[config.mk]
export PLATFORM = ihp-sg13g2
export DESIGN_NAME = addsub_pipe
export DESIGN_NICKNAME = d
export VERILOG_FILES = /design/src/rtl/addsub_pkg.sv /design/src/rtl/addsub_slice.sv /design/src/rtl/addsub_pipe.sv
export SDC_FILE = /design/constraint.sdc
export NUM_CORES = 1
export LEC_CHECK = 0
export BUFFER_PORTS_ARGS = -buffer_cell sg13g2_buf_2
export CORE_MARGIN = 20
export CORE_UTILIZATION = 55
export DETAILED_ROUTE_END_ITERATION = 16
export PLACE_DENSITY = 0.78
export SLEW_MARGIN = 20
export SYNTH_ARGS = -nofsm -noshare
export SYNTH_HDL_FRONTEND = slang
export SYNTH_SLANG_ARGS = --single-unit
[constraint.sdc]
create_clock -name clk -period 2.8 [get_ports clk]
set_clock_uncertainty 0.2 [all_clocks]
set_input_delay 0.14 -clock clk [delete_from_list [all_inputs] [get_ports clk]]
set_output_delay 0.14 -clock clk [all_outputs]
set_load 0.03 [all_outputs]
[src/rtl/addsub_pkg.sv]
// Shared types for the pipelined add/subtract unit.
// Saturation support is enabled by defining ADDSUB_SATURATE_EN.
package addsub_pkg;

  localparam int FLAG_W = 5;

  typedef enum logic {
    OP_ADD = 1'b0,
    OP_SUB = 1'b1
  } op_e;

  typedef struct packed {
    logic ovf;
    logic neg;
    logic zero;
    logic borrow;
    logic carry;
  } flags_t;

endpackage

[src/rtl/addsub_slice.sv]
// One registered SW-bit adder slice of the split carry chain.
// Operand b arrives pre-inverted for subtraction; ci supplies the +1.
module addsub_slice
  import addsub_pkg::*;
#(
  parameter int SW = 16
) (
  input  logic          clk,
  input  logic          rst_n,
  input  logic          en,
  input  logic [SW-1:0] a,
  input  logic [SW-1:0] b,
  input  logic          ci,
  output logic [SW-1:0] sum_q,
  output logic          co_q
);

  logic [SW-1:0] sum_d;
  logic          co_d;
  logic [SW:0]   full;

  always_comb begin
    full  = {1'b0, a} + {1'b0, b} + {{SW{1'b0}}, ci};
    sum_d = sum_q;
    co_d  = co_q;
    if (en) begin
      sum_d = full[SW-1:0];
      co_d  = full[SW];
    end
  end

  always_ff @(posedge clk) begin
    if (!rst_n) begin
      sum_q <= '0;
      co_q  <= 1'b0;
    end else begin
      sum_q <= sum_d;
      co_q  <= co_d;
    end
  end

endmodule

[src/rtl/addsub_pipe.sv]
// Pipelined add/subtract with valid/ready handshake and status flags.
// Define ADDSUB_SATURATE_EN to enable per-beat signed saturation.
module addsub_pipe
  import addsub_pkg::*;
#(
  parameter int WIDTH  = 32,
  parameter int STAGES = 2
) (
  input  logic              clk,
  input  logic              rst_n,
  input  logic              in_valid,
  output logic              in_ready,
  input  logic              in_op,
  input  logic              in_sat,
  input  logic [WIDTH-1:0]  in_a,
  input  logic [WIDTH-1:0]  in_b,
  output logic              out_valid,
  input  logic              out_ready,
  output logic [WIDTH-1:0]  out_res,
  output logic [FLAG_W-1:0] out_flags
);

  localparam int SW = WIDTH / STAGES;

  if ((WIDTH % STAGES) != 0 || STAGES < 1 || STAGES > 8) begin : g_bad_cfg
    $error("addsub_pipe: bad WIDTH/STAGES");
  end

  logic [STAGES-1:0] vld_q, vld_d;
  logic [STAGES-1:0] op_q, op_d;
  logic [STAGES-1:0] sat_q, sat_d;
  logic [WIDTH-1:0]  a_q  [STAGES];
  logic [WIDTH-1:0]  a_d  [STAGES];
  logic [WIDTH-1:0]  b_q  [STAGES];
  logic [WIDTH-1:0]  b_d  [STAGES];
  logic [WIDTH-1:0]  lo_q [STAGES];
  logic [WIDTH-1:0]  lo_d [STAGES];

  // Index 0 is the input port, index k+1 is stage k's register.
  logic [STAGES:0]   src_v, src_op, src_sat, src_c;
  logic [WIDTH-1:0]  src_a  [STAGES+1];
  logic [WIDTH-1:0]  src_b  [STAGES+1];
  logic [WIDTH-1:0]  src_lo [STAGES+1];

  logic [STAGES:0]   adv;
  logic [SW-1:0]     sl_a  [STAGES];
  logic [SW-1:0]     sl_b  [STAGES];
  logic [SW-1:0]     sum_w [STAGES];
  logic [WIDTH-1:0]  res_c [STAGES];
  logic [STAGES-1:0] co_w;

  always_comb begin
    adv[STAGES] = out_ready;
    for (int k = STAGES - 1; k >= 0; k--) begin
      adv[k] = !vld_q[k] || adv[k+1];
    end
  end

  assign in_ready = rst_n && adv[0];

  always_comb begin
    src_v[0]   = in_valid;
    src_op[0]  = in_op;
`ifdef ADDSUB_SATURATE_EN
    src_sat[0] = in_sat;
`else
    src_sat[0] = 1'b0;
`endif
    src_c[0]   = in_op;
    src_a[0]   = in_a;
    src_b[0]   = in_b;
    src_lo[0]  = '0;
    for (int k = 0; k < STAGES; k++) begin
      src_v[k+1]   = vld_q[k];
      src_op[k+1]  = op_q[k];
      src_sat[k+1] = sat_q[k];
      src_c[k+1]   = co_w[k];
      src_a[k+1]   = a_q[k];
      src_b[k+1]   = b_q[k];
      src_lo[k+1]  = res_c[k];
    end
  end

  always_comb begin
    for (int k = 0; k < STAGES; k++) begin
      sl_a[k]  = src_a[k][k*SW +: SW];
      sl_b[k]  = src_b[k][k*SW +: SW] ^ {SW{src_op[k]}};
      res_c[k] = lo_q[k];
      res_c[k][k*SW +: SW] = sum_w[k];
    end
  end

  for (genvar g = 0; g < STAGES; g++) begin : g_slice
    addsub_slice #(.SW(SW)) u_slice (
      .clk   (clk),
      .rst_n (rst_n),
      .en    (adv[g]),
      .a     (sl_a[g]),
      .b     (sl_b[g]),
      .ci    (src_c[g]),
      .sum_q (sum_w[g]),
      .co_q  (co_w[g])
    );
  end

  always_comb begin
    vld_d = vld_q;
    op_d  = op_q;
    sat_d = sat_q;
    for (int k = 0; k < STAGES; k++) begin
      a_d[k]  = a_q[k];
      b_d[k]  = b_q[k];
      lo_d[k] = lo_q[k];
      if (adv[k]) begin
        vld_d[k] = src_v[k];
        op_d[k]  = src_op[k];
        sat_d[k] = src_sat[k];
        a_d[k]   = src_a[k];
        b_d[k]   = src_b[k];
        lo_d[k]  = src_lo[k];
      end
    end
  end

  always_ff @(posedge clk) begin
    if (!rst_n) begin
      vld_q <= '0;
      op_q  <= '0;
      sat_q <= '0;
      for (int k = 0; k < STAGES; k++) begin
        a_q[k]  <= '0;
        b_q[k]  <= '0;
        lo_q[k] <= '0;
      end
    end else begin
      vld_q <= vld_d;
      op_q  <= op_d;
      sat_q <= sat_d;
      for (int k = 0; k < STAGES; k++) begin
        a_q[k]  <= a_d[k];
        b_q[k]  <= b_d[k];
        lo_q[k] <= lo_d[k];
      end
    end
  end

  logic [WIDTH-1:0] res_raw, res_fin;
  logic             am, bm, rm, ovf, is_sub;
  flags_t           fl;

  always_comb begin
    res_raw = src_lo[STAGES];
    is_sub  = (op_e'(src_op[STAGES]) == OP_SUB);
    am      = src_a[STAGES][WIDTH-1];
    bm      = src_b[STAGES][WIDTH-1];
    rm      = res_raw[WIDTH-1];
    ovf     = is_sub ? (am != bm && rm != am)
                     : (am == bm && rm != am);
    res_fin = res_raw;
`ifdef ADDSUB_SATURATE_EN
    // A positive operand a overflowing means the true result was too large.
    if (src_sat[STAGES] && ovf) begin
      res_fin = am ? {1'b1, {(WIDTH-1){1'b0}}}
                   : {1'b0, {(WIDTH-1){1'b1}}};
    end
`endif
    fl.ovf    = ovf;
    fl.neg    = res_fin[WIDTH-1];
    fl.zero   = (res_fin == '0);
    fl.borrow = is_sub && !src_c[STAGES];
    fl.carry  = !is_sub && src_c[STAGES];
  end

`ifndef ADDSUB_SATURATE_EN
  logic sat_unused;
  assign sat_unused = in_sat ^ src_sat[STAGES];
`endif

  assign out_valid = src_v[STAGES];
  assign out_res   = out_valid ? res_fin : '0;
  assign out_flags = out_valid ? fl : '0;

endmodule

==> impl_results.md, run 1 <==
* Status: finished, violations left
* Failing checks: fanout limit
* Clock transition at the registers of the reported paths at 30 ps
* Placed Area at 13600 sq um
* Crit Path Max Fanout at 6
* Antenna cells at 0
* CTS Buf Count at 17
* P_leak at 477.1 nW
* Detail Route Antenna Nets at 0
* Total of warnings raised by yosys at 1
* Sequential power share at 50.6%
* Die area at 35810 sq um
* Initial core utilization at 57.32%
* Largest net degree at the start of global routing at 17
* Hold Path Cell Cnt at 5
* Hold path startpoint: in_a[11]
* Most frequent cells in the layout: 163 x nand2_1, 107 x buf_2, 105 x a21oi_1
* Cell internal pwr at 2.999 mW
* Logic pwr share at 16.3%
* Worst hold slack at 31.21 ps
* CP max stage cell: a221oi_1
* Sw power at 0.7953 mW
* Reg-to-Reg Start: op_q[0]
* Worst-Margin Slew at 329.6 ps
* Distinct cells, synth at 37
* Post-CTS Setup Bufs at 0
* Vias at 6538
* Sequential area share after synthesis at 35.19%
* Post-route DRC at 0
* Crit path DAT at 2590 ps
* Critical Path RT at 2760 ps
* Final Cell Area at 15090 sq um
* Layout cell share with drive strength beyond 1 at 11.18%
* Hold Path End: g_slice[0].u_slice.sum_q[11]
* Critical Path End Type: register
* Metal3 usage at 14.76%
* Fmax at 0.3803 GHz
* Via density at 5.494
* Synth Instances at 952
* Worst Setup SP: op_q[0]
* # Taps at 0
* Pins over their fanout limit at 1
* Site Rows at 38
* Clock tree buffer depth at 2
* Crit share post-route at 93.92%
* RSZ-0062 raised after global routing: no
* # hold bufs at CTS at 43
* Core ar. at 21370 sq um
* TNS Setup at 0 ps
* PwrDens at 251.4 nW/um^2
* Cell Count, Final, Fillers Out at 1190
* Post-DP HPWL at 19140 um
* CTS Sinks at 88
* GR Layer Usage Metal2 at 22.48%
* Worst skew pair latency at 300 ps
* Metal4 GRT Util at 0%
* Number of I/O pins at 109
* Switching Share at 20.96%
* Total power at 3.795 mW
* Die outline width at 189.2 um
* Synth Cell Area at 12250 sq um
* Gpl congestion at 0.5395
* Endpoints failing setup at 0
* Busiest grt layer: Metal2
* Max_cap viols at 0
* Synth Register Bits at 88
* Hold Path Class: in -> reg
* Area growth, synth to finish at 23.19%
* Max incr delay on CP at 320 ps
* Placed Instances at 1122
* Pre-antenna DRT Iters at 5
* Port Buffers at 107
* TritonCTS clock tree: built
* # fillers at 1095
* VDD IR max at 10170 uV
* Gr usage total at 9.097%
* Startpoint types: register
* CTS root buf: buf_8
* Final WL at 24180 um
* Reg2reg path depth at 13
* Worst-path cell chain: buf_1 > nand2b_1 > nand3_1 > o21ai_1 > o21ai_1 > a221oi_1 > a21o_2 > nand3_1 > a22oi_1 > nand3_1 > a221oi_1 > mux2_1 > nor3_1
* # nets final at 1254
* Most common cell after layout, fill and taps aside: nand2_1
* Final Hold Viols at 0
* Vias in the first global route at 6785
* Crit-path most repeated cell: nand3_1
* Worst slew margin at 86.85%
* H-tree depth at 4
* Post-layout min period at 2630 ps
* R2R setup slack at 170 ps
* Critical path class: reg -> reg
* Initial antenna violation count at 0
* DR WL/cell at 20.32 um
* Worst R2R End: g_slice[1].u_slice.sum_q[15]
* Die Ht at 189.2 um
* GR Overflow Total at 0
* Post-CTS sizing at 0
* Global-route wire length before repair at 39360 um
* Initial DRC count at 369
* Mapped Avg Cell Area at 12.87 sq um
* Clock share of power at 33.1%
* Slew Limit Fails at 0
[stage by stage]
step	setup slack, ps	util, %
final	170.3	70.61
after global routing	40.90	70.61
after CTS	219.4	70.61
after detailed placement	231.0	63.62
after global placement	300.4	63.62
after floorplan	526.7	-
[synthesized netlist by cell type, drive strengths merged]
cell type | n | area [sq um]
nor3 | 35 | 317.5
mux2 | 8 | 145.2
and3 | 5 | 63.50
o21ai | 59 | 535.2
nor2b | 21 | 194.1
nand2 | 164 | 1194
inv | 45 | 248.6
a21oi | 108 | 996.1
tiehi | 1 | 7.258
or2 | 10 | 90.72
dfrbpq | 88 | 4311
nand3 | 28 | 254.0
a221oi | 12 | 174.2
xor2 | 24 | 348.4
nand3b | 4 | 50.80
a21o | 14 | 179.6
and2 | 48 | 435.5
a22oi | 17 | 184.4
nor2 | 69 | 500.8
xnor2 | 54 | 783.8
or3 | 1 | 12.70
or4 | 1 | 14.52
and4 | 1 | 14.52
buf | 88 | 720.3
nand4 | 13 | 141.5
nor4 | 10 | 108.9
nand2b | 24 | 223.2
[power by group through the flow]
stage	logic [mW]	registers (mW)	clock network, mW
2_1_floorplan	0.460	1.90	0
3_3_place_gp	0.561	1.93	0
3_5_place_dp	0.573	1.94	0
4_1_cts	0.616	1.92	1.28
5_1_grt	0.691	1.93	1.33
6_report	0.618	1.92	1.26
[how the worst max path moves through the flow]
stage / to / slack, ps / cells past startpoint
6_report: g_slice[1].u_slice.sum_q[15] / 170 / 13
5_1_grt: g_slice[0].u_slice.sum_q[13] / 40 / 15
4_1_cts: g_slice[1].u_slice.sum_q[15] / 220 / 13
3_5_place_dp: g_slice[1].u_slice.sum_q[15] / 230 / 13
3_3_place_gp: g_slice[1].u_slice.sum_q[15] / 300 / 13
2_1_floorplan: g_slice[1].u_slice.sum_q[15] / 530 / 13
[state kept, by name, indices dropped and copies added (netlist names)]
name,cells
a_q,17
g_slice.u_slice.co_q,2
op_q,2
g_slice.u_slice.sum_q,32
b_q,17
vld_q,2
lo_q,16
[routing by layer]
| metal | wire length [um] | up-vias |
|---|---|---|
| Metal4 | 536 | 2 |
| Metal5 | 6 | - |
| Metal2 | 12690 | 2824 |
| Metal1 | - | 3595 |
| Metal3 | 10950 | 117 |
[final cells by class]
cell class                      count  area (sq um)  area share (%)
Sequential cell                    88          4311           28.56
Inverter                           45         248.6           1.647
Timing Repair Buffer              214          2137           14.16
Clock inverter                      8         43.55          0.2885
Clock buffer                       17         749.3           4.965
Multi-Input combinational cell    730          6964           46.14
Tie cell                           88         638.7           4.232
[cells by family after synthesis]
family	synth area share, %
AND/OR/NAND/NOR	29.52
other	0.05924
flip-flops	35.19
XOR/XNOR	9.242
AO/OA/AOI/OAI	16.89
multiplexers	1.185
buffers and inverters	7.909
[critical path, delay by kind of cell (launching register included)]
| family | cells | cell delay (ps) |
|---|---|---|
| AO/OA/AOI/OAI | 6 | 1130 |
| buffers and inverters | 1 | 160 |
| flip-flops | 1 | 230 |
| multiplexers | 1 | 230 |
| AND/OR/NAND/NOR | 5 | 550 |
Power figures use the tool's default switching activity.
==> run 2: changes to the inputs <==
--- a/config.mk
+++ b/config.mk
@@ -5,11 +5,12 @@
 export SDC_FILE = /design/constraint.sdc
 export NUM_CORES = 1
 export LEC_CHECK = 0
-export BUFFER_PORTS_ARGS = -buffer_cell sg13g2_buf_2
 export CORE_MARGIN = 20
 export CORE_UTILIZATION = 55
 export DETAILED_ROUTE_END_ITERATION = 16
-export PLACE_DENSITY = 0.78
+export DONT_BUFFER_PORTS = 1
+export HOLD_SLACK_MARGIN = 0.02
+export PLACE_DENSITY = 0.72
 export SLEW_MARGIN = 20
 export SYNTH_ARGS = -nofsm -noshare
 export SYNTH_HDL_FRONTEND = slang
==> run 2 against run 1 <==
  * Clock-buffer cell count unchanged
  * Worst hold slack worse by 13 ps
  * Sequential share of layout area up 1.1 points
  * The flow still finishes with violations (fanout limit)
  * Non-clock buffer count down 82
  * Largest cell class unchanged
  * Power up 0.17%
==> impl_results.md, run 2 (synthesis results as in run 1) <==
* CTS root buf: buf_8
* PwrDens at 261.2 nW/um^2 (+3.9%)
* Vias in the first global route at 6430 (-5.2%)
* Pins over their fanout limit at 1 (unchanged)
* Largest regs: g_slice.u_slice.sum_q (32), a_q (17), b_q (17)
* Gr usage total at 8.994% (-0.10 points)
* Fmax at 0.3820 GHz (+0.45%)
* Worst R2R End: g_slice[1].u_slice.sum_q[15]
* Worst-Margin Slew at 604.7 ps (+275.1 ps)
* Via density at 5.735 (+4.4%)
* Worst skew pair latency at 300 ps (about the same)
* Post-route DRC at 0 (unchanged)
* GR Overflow Total at 0 (unchanged)
* Crit share post-route at 93.49% (-0.42 points)
* Final Cell Area at 14550 sq um (-3.6%)
* Max incr delay on CP at 380 ps (+60 ps)
* Hold Path Class: in -> reg
* Detail Route Antenna Nets at 0 (unchanged)
* Endpoints failing setup at 0 (unchanged)
* CP max stage cell: dlygate4sd3_1
* Failing checks: fanout limit
* H-tree depth at 4 (unchanged)
* Die outline width at 189.2 um (unchanged)
* R2R setup slack at 250 ps (+80 ps)
* TNS Setup at 0 ps (unchanged)
* Pre-antenna DRT Iters at 5 (unchanged)
* CTS Sinks at 88 (unchanged)
* Clock tree buffer depth at 2 (unchanged)
* Sequential power share at 50.6% (about the same)
* Die Ht at 189.2 um (unchanged)
* Die area at 35810 sq um (unchanged)
* Initial core utilization at 57.32% (unchanged)
* Status: finished, violations left
* Initial antenna violation count at 0 (unchanged)
* Port Buffers at 0 (-100%)
* DR WL/cell at 22.04 um (+8.5%)
* VDD IR max at 17790 uV (+75%)
* Critical path class: in -> reg
* # nets final at 1172 (-6.5%)
* Reg-to-Reg Start: op_q[0]
* # Taps at 0 (unchanged)
* Post-layout min period at 2618 ps (-11.89 ps)
* Core ar. at 21370 sq um (unchanged)
* Hold Path Cell Cnt at 4 (-1)
* Clock share of power at 33.2% (about the same)
* Clock transition at the registers of the reported paths at 30 ps (about the same)
* Largest net degree at the start of global routing at 32 (+15)
* Most frequent cells in the layout: 163 x nand2_1, 104 x a21oi_1, 88 x dfrbpq_1, 88 x tiehi, 68 x nor2_1
* Switching Share at 20.71% (-0.25 points)
* RSZ-0062 raised after global routing: no
* Crit-path most repeated cell: o21ai_1
* Vias at 6354 (-2.8%)
* Initial DRC count at 297 (-20%)
* Antenna cells at 0 (unchanged)
* Site Rows at 38 (unchanged)
* Reg2reg path depth at 13 (unchanged)
* Logic pwr share at 16.1% (-0.2 points)
* Hold path startpoint: in_a[14]
* Area growth, synth to finish at 18.77%
* Most common cell after layout, fill and taps aside: nand2_1
* TritonCTS clock tree: built
* Max_cap viols at 0 (unchanged)
* Layout cell share with drive strength beyond 1 at 2.978% (-8.2 points)
* Critical Path End Type: register
* Critical Path RT at 2760 ps (about the same)
* Post-DP HPWL at 18780 um (-1.9%)
* Top reg by flops: g_slice.u_slice.sum_q
* Worst slew margin at 75.88% (-11 points)
* Final Hold Viols at 0 (unchanged)
* Worst-path cell chain: dlygate4sd3_1 > nor2b_1 > o21ai_1 > a22oi_1 > and4_1 > o21ai_1 > a21oi_2 > a21oi_1 > nor3_2 > mux2_1 > nand3b_1 > xnor2_1 > dlygate4sd3_1 > o21ai_1
* Max FFs per register at 32 (unchanged)
* Slew Limit Fails at 0 (unchanged)
* Number of I/O pins at 109 (unchanged)
* Crit path DAT at 2580 ps (about the same)
* Sw power at 0.7872 mW (-1.0%)
* Gpl congestion at 0.5503 (+2.0%)
* CTS Buf Count at 17 (unchanged)
* Placed Area at 12570 sq um (-7.6%)
* Startpoint types: primary input
* Cell internal pwr at 3.013 mW (+0.48%)
* Hold Path End: g_slice[0].u_slice.sum_q[14]
* Final WL at 24420 um (+1.0%)
* Crit Path Max Fanout at 7 (+1)
* Global-route wire length before repair at 38700 um (-1.7%)
* P_leak at 516.0 nW (+8.2%)
## run 2: layer usage
layer | global-route usage (%) | vias to the layer above | wire, um
Metal1 | - | 3434 | -
Metal4 | 0 | 0 | 398
Metal2 | 21.70 | 2837 | 12710
Metal5 | 0 | - | 0
Metal3 | 15.00 | 83 | 11310
## run 2: worst max path at each step
stage                from                            to  slack, ps  cells after the start
2_1_floorplan  a_q[0][22]  g_slice[1].u_slice.sum_q[15]        530                     13
3_3_place_gp      op_q[0]  g_slice[1].u_slice.sum_q[15]        310                     13
3_5_place_dp      op_q[0]  g_slice[1].u_slice.sum_q[15]        260                     13
4_1_cts             in_op  g_slice[0].u_slice.sum_q[10]         30                     15
5_1_grt           in_b[0]  g_slice[0].u_slice.sum_q[10]         20                     14
6_report          in_b[0]  g_slice[0].u_slice.sum_q[10]        180                     14
## run 2: power groups by stage
stage	logic, mW	clock network (mW)	registers, mW
after global placement	0.498	0	1.94
after CTS	0.595	1.28	1.93
after global routing	0.678	1.33	1.94
after detailed placement	0.507	0	1.94
after floorplan	0.460	0	1.90
final	0.613	1.26	1.92
## run 2: area by class of cell
| class | instances | area, sq um |
|---|---|---|
| flip-flops and latches | 88 | 4311 |
| clock buffers | 17 | 749.3 |
| repair buffers | 132 | 1579 |
| clock inverters | 8 | 43.55 |
| multi-input cells | 730 | 6980 |
| tie cells | 88 | 638.7 |
| inverters | 45 | 248.6 |
| fillers | 1070 | 6824 |
## run 2: timing repair
item | CTS | global route
setup endpoints to repair | 0 | 5
hold buffers | 67 | 0
hold endpoints to repair | 64 | 0
setup buffers | 0 | 7
gates resized for setup | 0 | 5
## run 2: worst max-delay path, delay by kind of cell
| kind | cells | cell delay, ps |
|---|---|---|
| multiplexers | 1 | 140 |
| XOR/XNOR | 1 | 120 |
| AND/OR/NAND/NOR | 4 | 710 |
| buffers and inverters | 2 | 760 |
| AO/OA/AOI/OAI | 6 | 710 |
## run 2: metrics by stage
| stage | power, mW | setup slack, ps | cells | util, % | hold slack [ps] |
|---|---|---|---|---|---|
| 2_1_floorplan | 2.357 | 526.7 | 1039 | - | 50.40 |
| 3_3_place_gp | 2.435 | 311.4 | 1007 | 58.81 | 39.78 |
| 3_5_place_dp | 2.447 | 255.7 | 1007 | 58.81 | 39.59 |
| 4_1_cts | 3.804 | 31.84 | 1099 | 67.64 | 21.35 |
| 5_1_grt | 3.946 | 16.34 | 1108 | 68.07 | 23.22 |
| 6_report | 3.801 | 182.2 | 1108 | 68.07 | 18.58 |
==> run 3: changes to the inputs <==
--- a/config.mk
+++ b/config.mk
@@ -6,11 +6,11 @@
 export NUM_CORES = 1
 export LEC_CHECK = 0
 export CORE_MARGIN = 20
-export CORE_UTILIZATION = 55
+export CORE_UTILIZATION = 31
 export DETAILED_ROUTE_END_ITERATION = 16
 export DONT_BUFFER_PORTS = 1
 export HOLD_SLACK_MARGIN = 0.02
-export PLACE_DENSITY = 0.72
+export PLACE_DENSITY = 0.45
 export SLEW_MARGIN = 20
 export SYNTH_ARGS = -nofsm -noshare
 export SYNTH_HDL_FRONTEND = slang
==> run 3 against run 2 <==
  * The flow still finishes with violations (fanout limit)
  * Die area rose by 59%
  * Clock-buffer cell count did not move
  * Critical path depth fell by 5
  * Setup slack improved by 1.1 ps
  * Power rose by 0.56%
  * Non-clock buffer count rose by 4
  * First-iteration DRC count fell by 26%
  * Cell count rose by 0.36%
  * Clock power barely moved
  * Critical endpoint is now g_slice[0].u_slice.co_q
==> impl_results.md, run 3 (synthesis results as in run 1) <==
* Status: finished, violations left
* Failing checks: fanout limit
* Hold Path Class: in -> reg
* Via density at 5.614 (-2.1%)
* Placed Instances at 1008 (+0.099%)
* Layout cell share with drive strength beyond 1 at 2.518% (-0.46 points)
* Crit Path Max Fanout at 8 (+1)
* Hold path startpoint: in_op
* DR WL/cell at 24.38 um (+11%)
* Largest regs: g_slice.u_slice.sum_q (32), a_q (17), b_q (17)
* Reg2reg path depth at 9 (-4)
* GR Overflow Total at 0 (unchanged)
* Top reg by flops: g_slice.u_slice.sum_q
* Clock tree buffer depth at 2 (unchanged)
* CTS Buf Count at 17 (unchanged)
* Max FFs per register at 32 (unchanged)
* Max_cap viols at 0 (unchanged)
* Critical path class: reg -> reg
* Final Hold Viols at 0 (unchanged)
* Die area at 57020 sq um (+59%)
* Antenna cells at 0 (unchanged)
* # nets final at 1176 (+0.34%)
* Startpoint types: register
* Gr usage total at 6.371% (-2.6 points)
* Pins over their fanout limit at 1 (unchanged)
* Initial core utilization at 32.06% (-25 points)
* TritonCTS clock tree: built
* Number of I/O pins at 109 (unchanged)
* Endpoints failing setup at 0 (unchanged)
* Final WL at 27110 um (+11%)
* VDD IR max at 11340 uV (-36%)
* Pre-antenna DRT Iters at 4 (-1)
* Clock transition at the registers of the reported paths at 30 ps (about the same)
* Placed Area at 12580 sq um (about the same)
* Hold Path Cell Cnt at 4 (unchanged)
* PwrDens at 261.6 nW/um^2 (+0.12%)
* Layout Utilization at 38.24% (-30 points)
* Most frequent cells in the layout: 163 x nand2_1, 105 x a21oi_1, 88 x dfrbpq_1, 88 x tiehi, 73 x dlygate4sd3_1
* Cell Count, Final, Fillers Out at 1112 (+0.36%)
* Dpl ws at 207.0 ps (-48.62 ps)
* Initial antenna violation count at 0 (unchanged)
* Die outline width at 238.8 um (+26%)
* Worst R2R End: g_slice[0].u_slice.co_q
* Gpl congestion at 0.5457 (-0.84%)
* Final WS setup at 183.3 ps (+1.106 ps)
* Crit share post-route at 93.45% (about the same)
* Vias at 6243 (-1.7%)
* Site Rows at 51 (+34%)
* CTS Sinks at 88 (unchanged)
* Post-route DRC at 0 (unchanged)
* Die Ht at 238.8 um (+26%)
* Critical Path RT at 2800 ps (+40 ps)
* Port Buffers at 0 (unchanged)
* Vias in the first global route at 6675 (+3.8%)
* R2R setup slack at 180 ps (-70 ps)
* TNS Setup at 0 ps (unchanged)
* Slew Limit Fails at 0 (unchanged)
* Area growth, synth to finish at 19.28%
* Hold Path End: g_slice[0].u_slice.sum_q[12]
* Reg-to-Reg Start: vld_q[1]
* Worst skew pair latency at 320 ps (+20 ps)
* Final Cell Area at 14610 sq um (+0.44%)
* Worst hold slack at 0.9226 ps (-17.66 ps)
* Largest net degree at the start of global routing at 31 (-3.1%)
* Detail Route Antenna Nets at 0 (unchanged)
* Post-layout min period at 2617 ps (-1.106 ps)
* CTS root buf: buf_8
* Global-route wire length before repair at 42390 um (+9.5%)
* # Taps at 0 (unchanged)
* Worst slew margin at 76.82% (+0.94 points)
* Critical Path End Type: register
* Post-DP HPWL at 21560 um (+15%)
* Core ar. at 38220 sq um (+79%)
* Crit path DAT at 2620 ps (+40 ps)
* Most common cell after layout, fill and taps aside: nand2_1
* Worst Setup SP: vld_q[1]
* Total power at 3.822 mW (+0.56%)
* Worst-Margin Slew at 581.2 ps (-23.57 ps)
* H-tree depth at 4 (unchanged)
* P_leak at 1532 nW (+200%)
* Fmax at 0.3822 GHz (about the same)
* Initial DRC count at 219 (-26%)
[run 3: changes by cell type in the layout (fill, tap and decap cells not counted), sizes merged]
cell	previous run	this run
buf	82	80
dlygate4sd3	67	73
[run 3: per-layer routing]
metal	vias up	track usage, %	routed length, um
Metal5	-	0	0
Metal1	3442	-	-
Metal3	44	11.58	13460
Metal2	2757	14.10	13370
Metal4	0	0	275
[run 3: worst max-delay path by stage]
stage / cells after the start / slack [ps] / to
2_1_floorplan: 13 / 530 / g_slice[1].u_slice.sum_q[15]
3_3_place_gp: 12 / 250 / g_slice[1].u_slice.sum_q[15]
3_5_place_dp: 12 / 210 / g_slice[1].u_slice.sum_q[15]
4_1_cts: 13 / 60 / g_slice[0].u_slice.sum_q[14]
5_1_grt: 14 / -1 / g_slice[0].u_slice.sum_q[14]
6_report: 9 / 180 / g_slice[0].u_slice.co_q
[run 3: power breakdown]
group          switching, mW  total, mW  internal [mW]
Sequential            0.0740       1.92           1.85
Combinational          0.310      0.622          0.313
Clock                  0.409       1.28          0.865
Total                  0.793       3.82           3.03
[run 3: cell type report]
class / instances / area [sq um]
inverters: 45 / 248.6
flip-flops and latches: 88 / 4311
clock inverters: 8 / 43.55
clock buffers: 17 / 749.3
tie cells: 88 / 638.7
multi-input cells: 730 / 6964
repair buffers: 136 / 1658
fillers: 2553 / 23600
[run 3: critical path, stage by stage, from the launching register on]
cell           delay [ps]
dfrbpq_1              290
inv_1                 170
nor2_1                320
and2_1                310
buf_1                 260
a221oi_1               70
dlygate4sd3_1         400
o21ai_1                40
dlygate4sd3_1         380
nor2b_1                80
[run 3: timing repair]
action / CTS / global route
endpoints found under the setup margin: 0 / 5
hold endpoints to repair: 59 / 3
gates resized for setup: 0 / 0
hold buffers: 70 / 3
setup buffers: 0 / 4
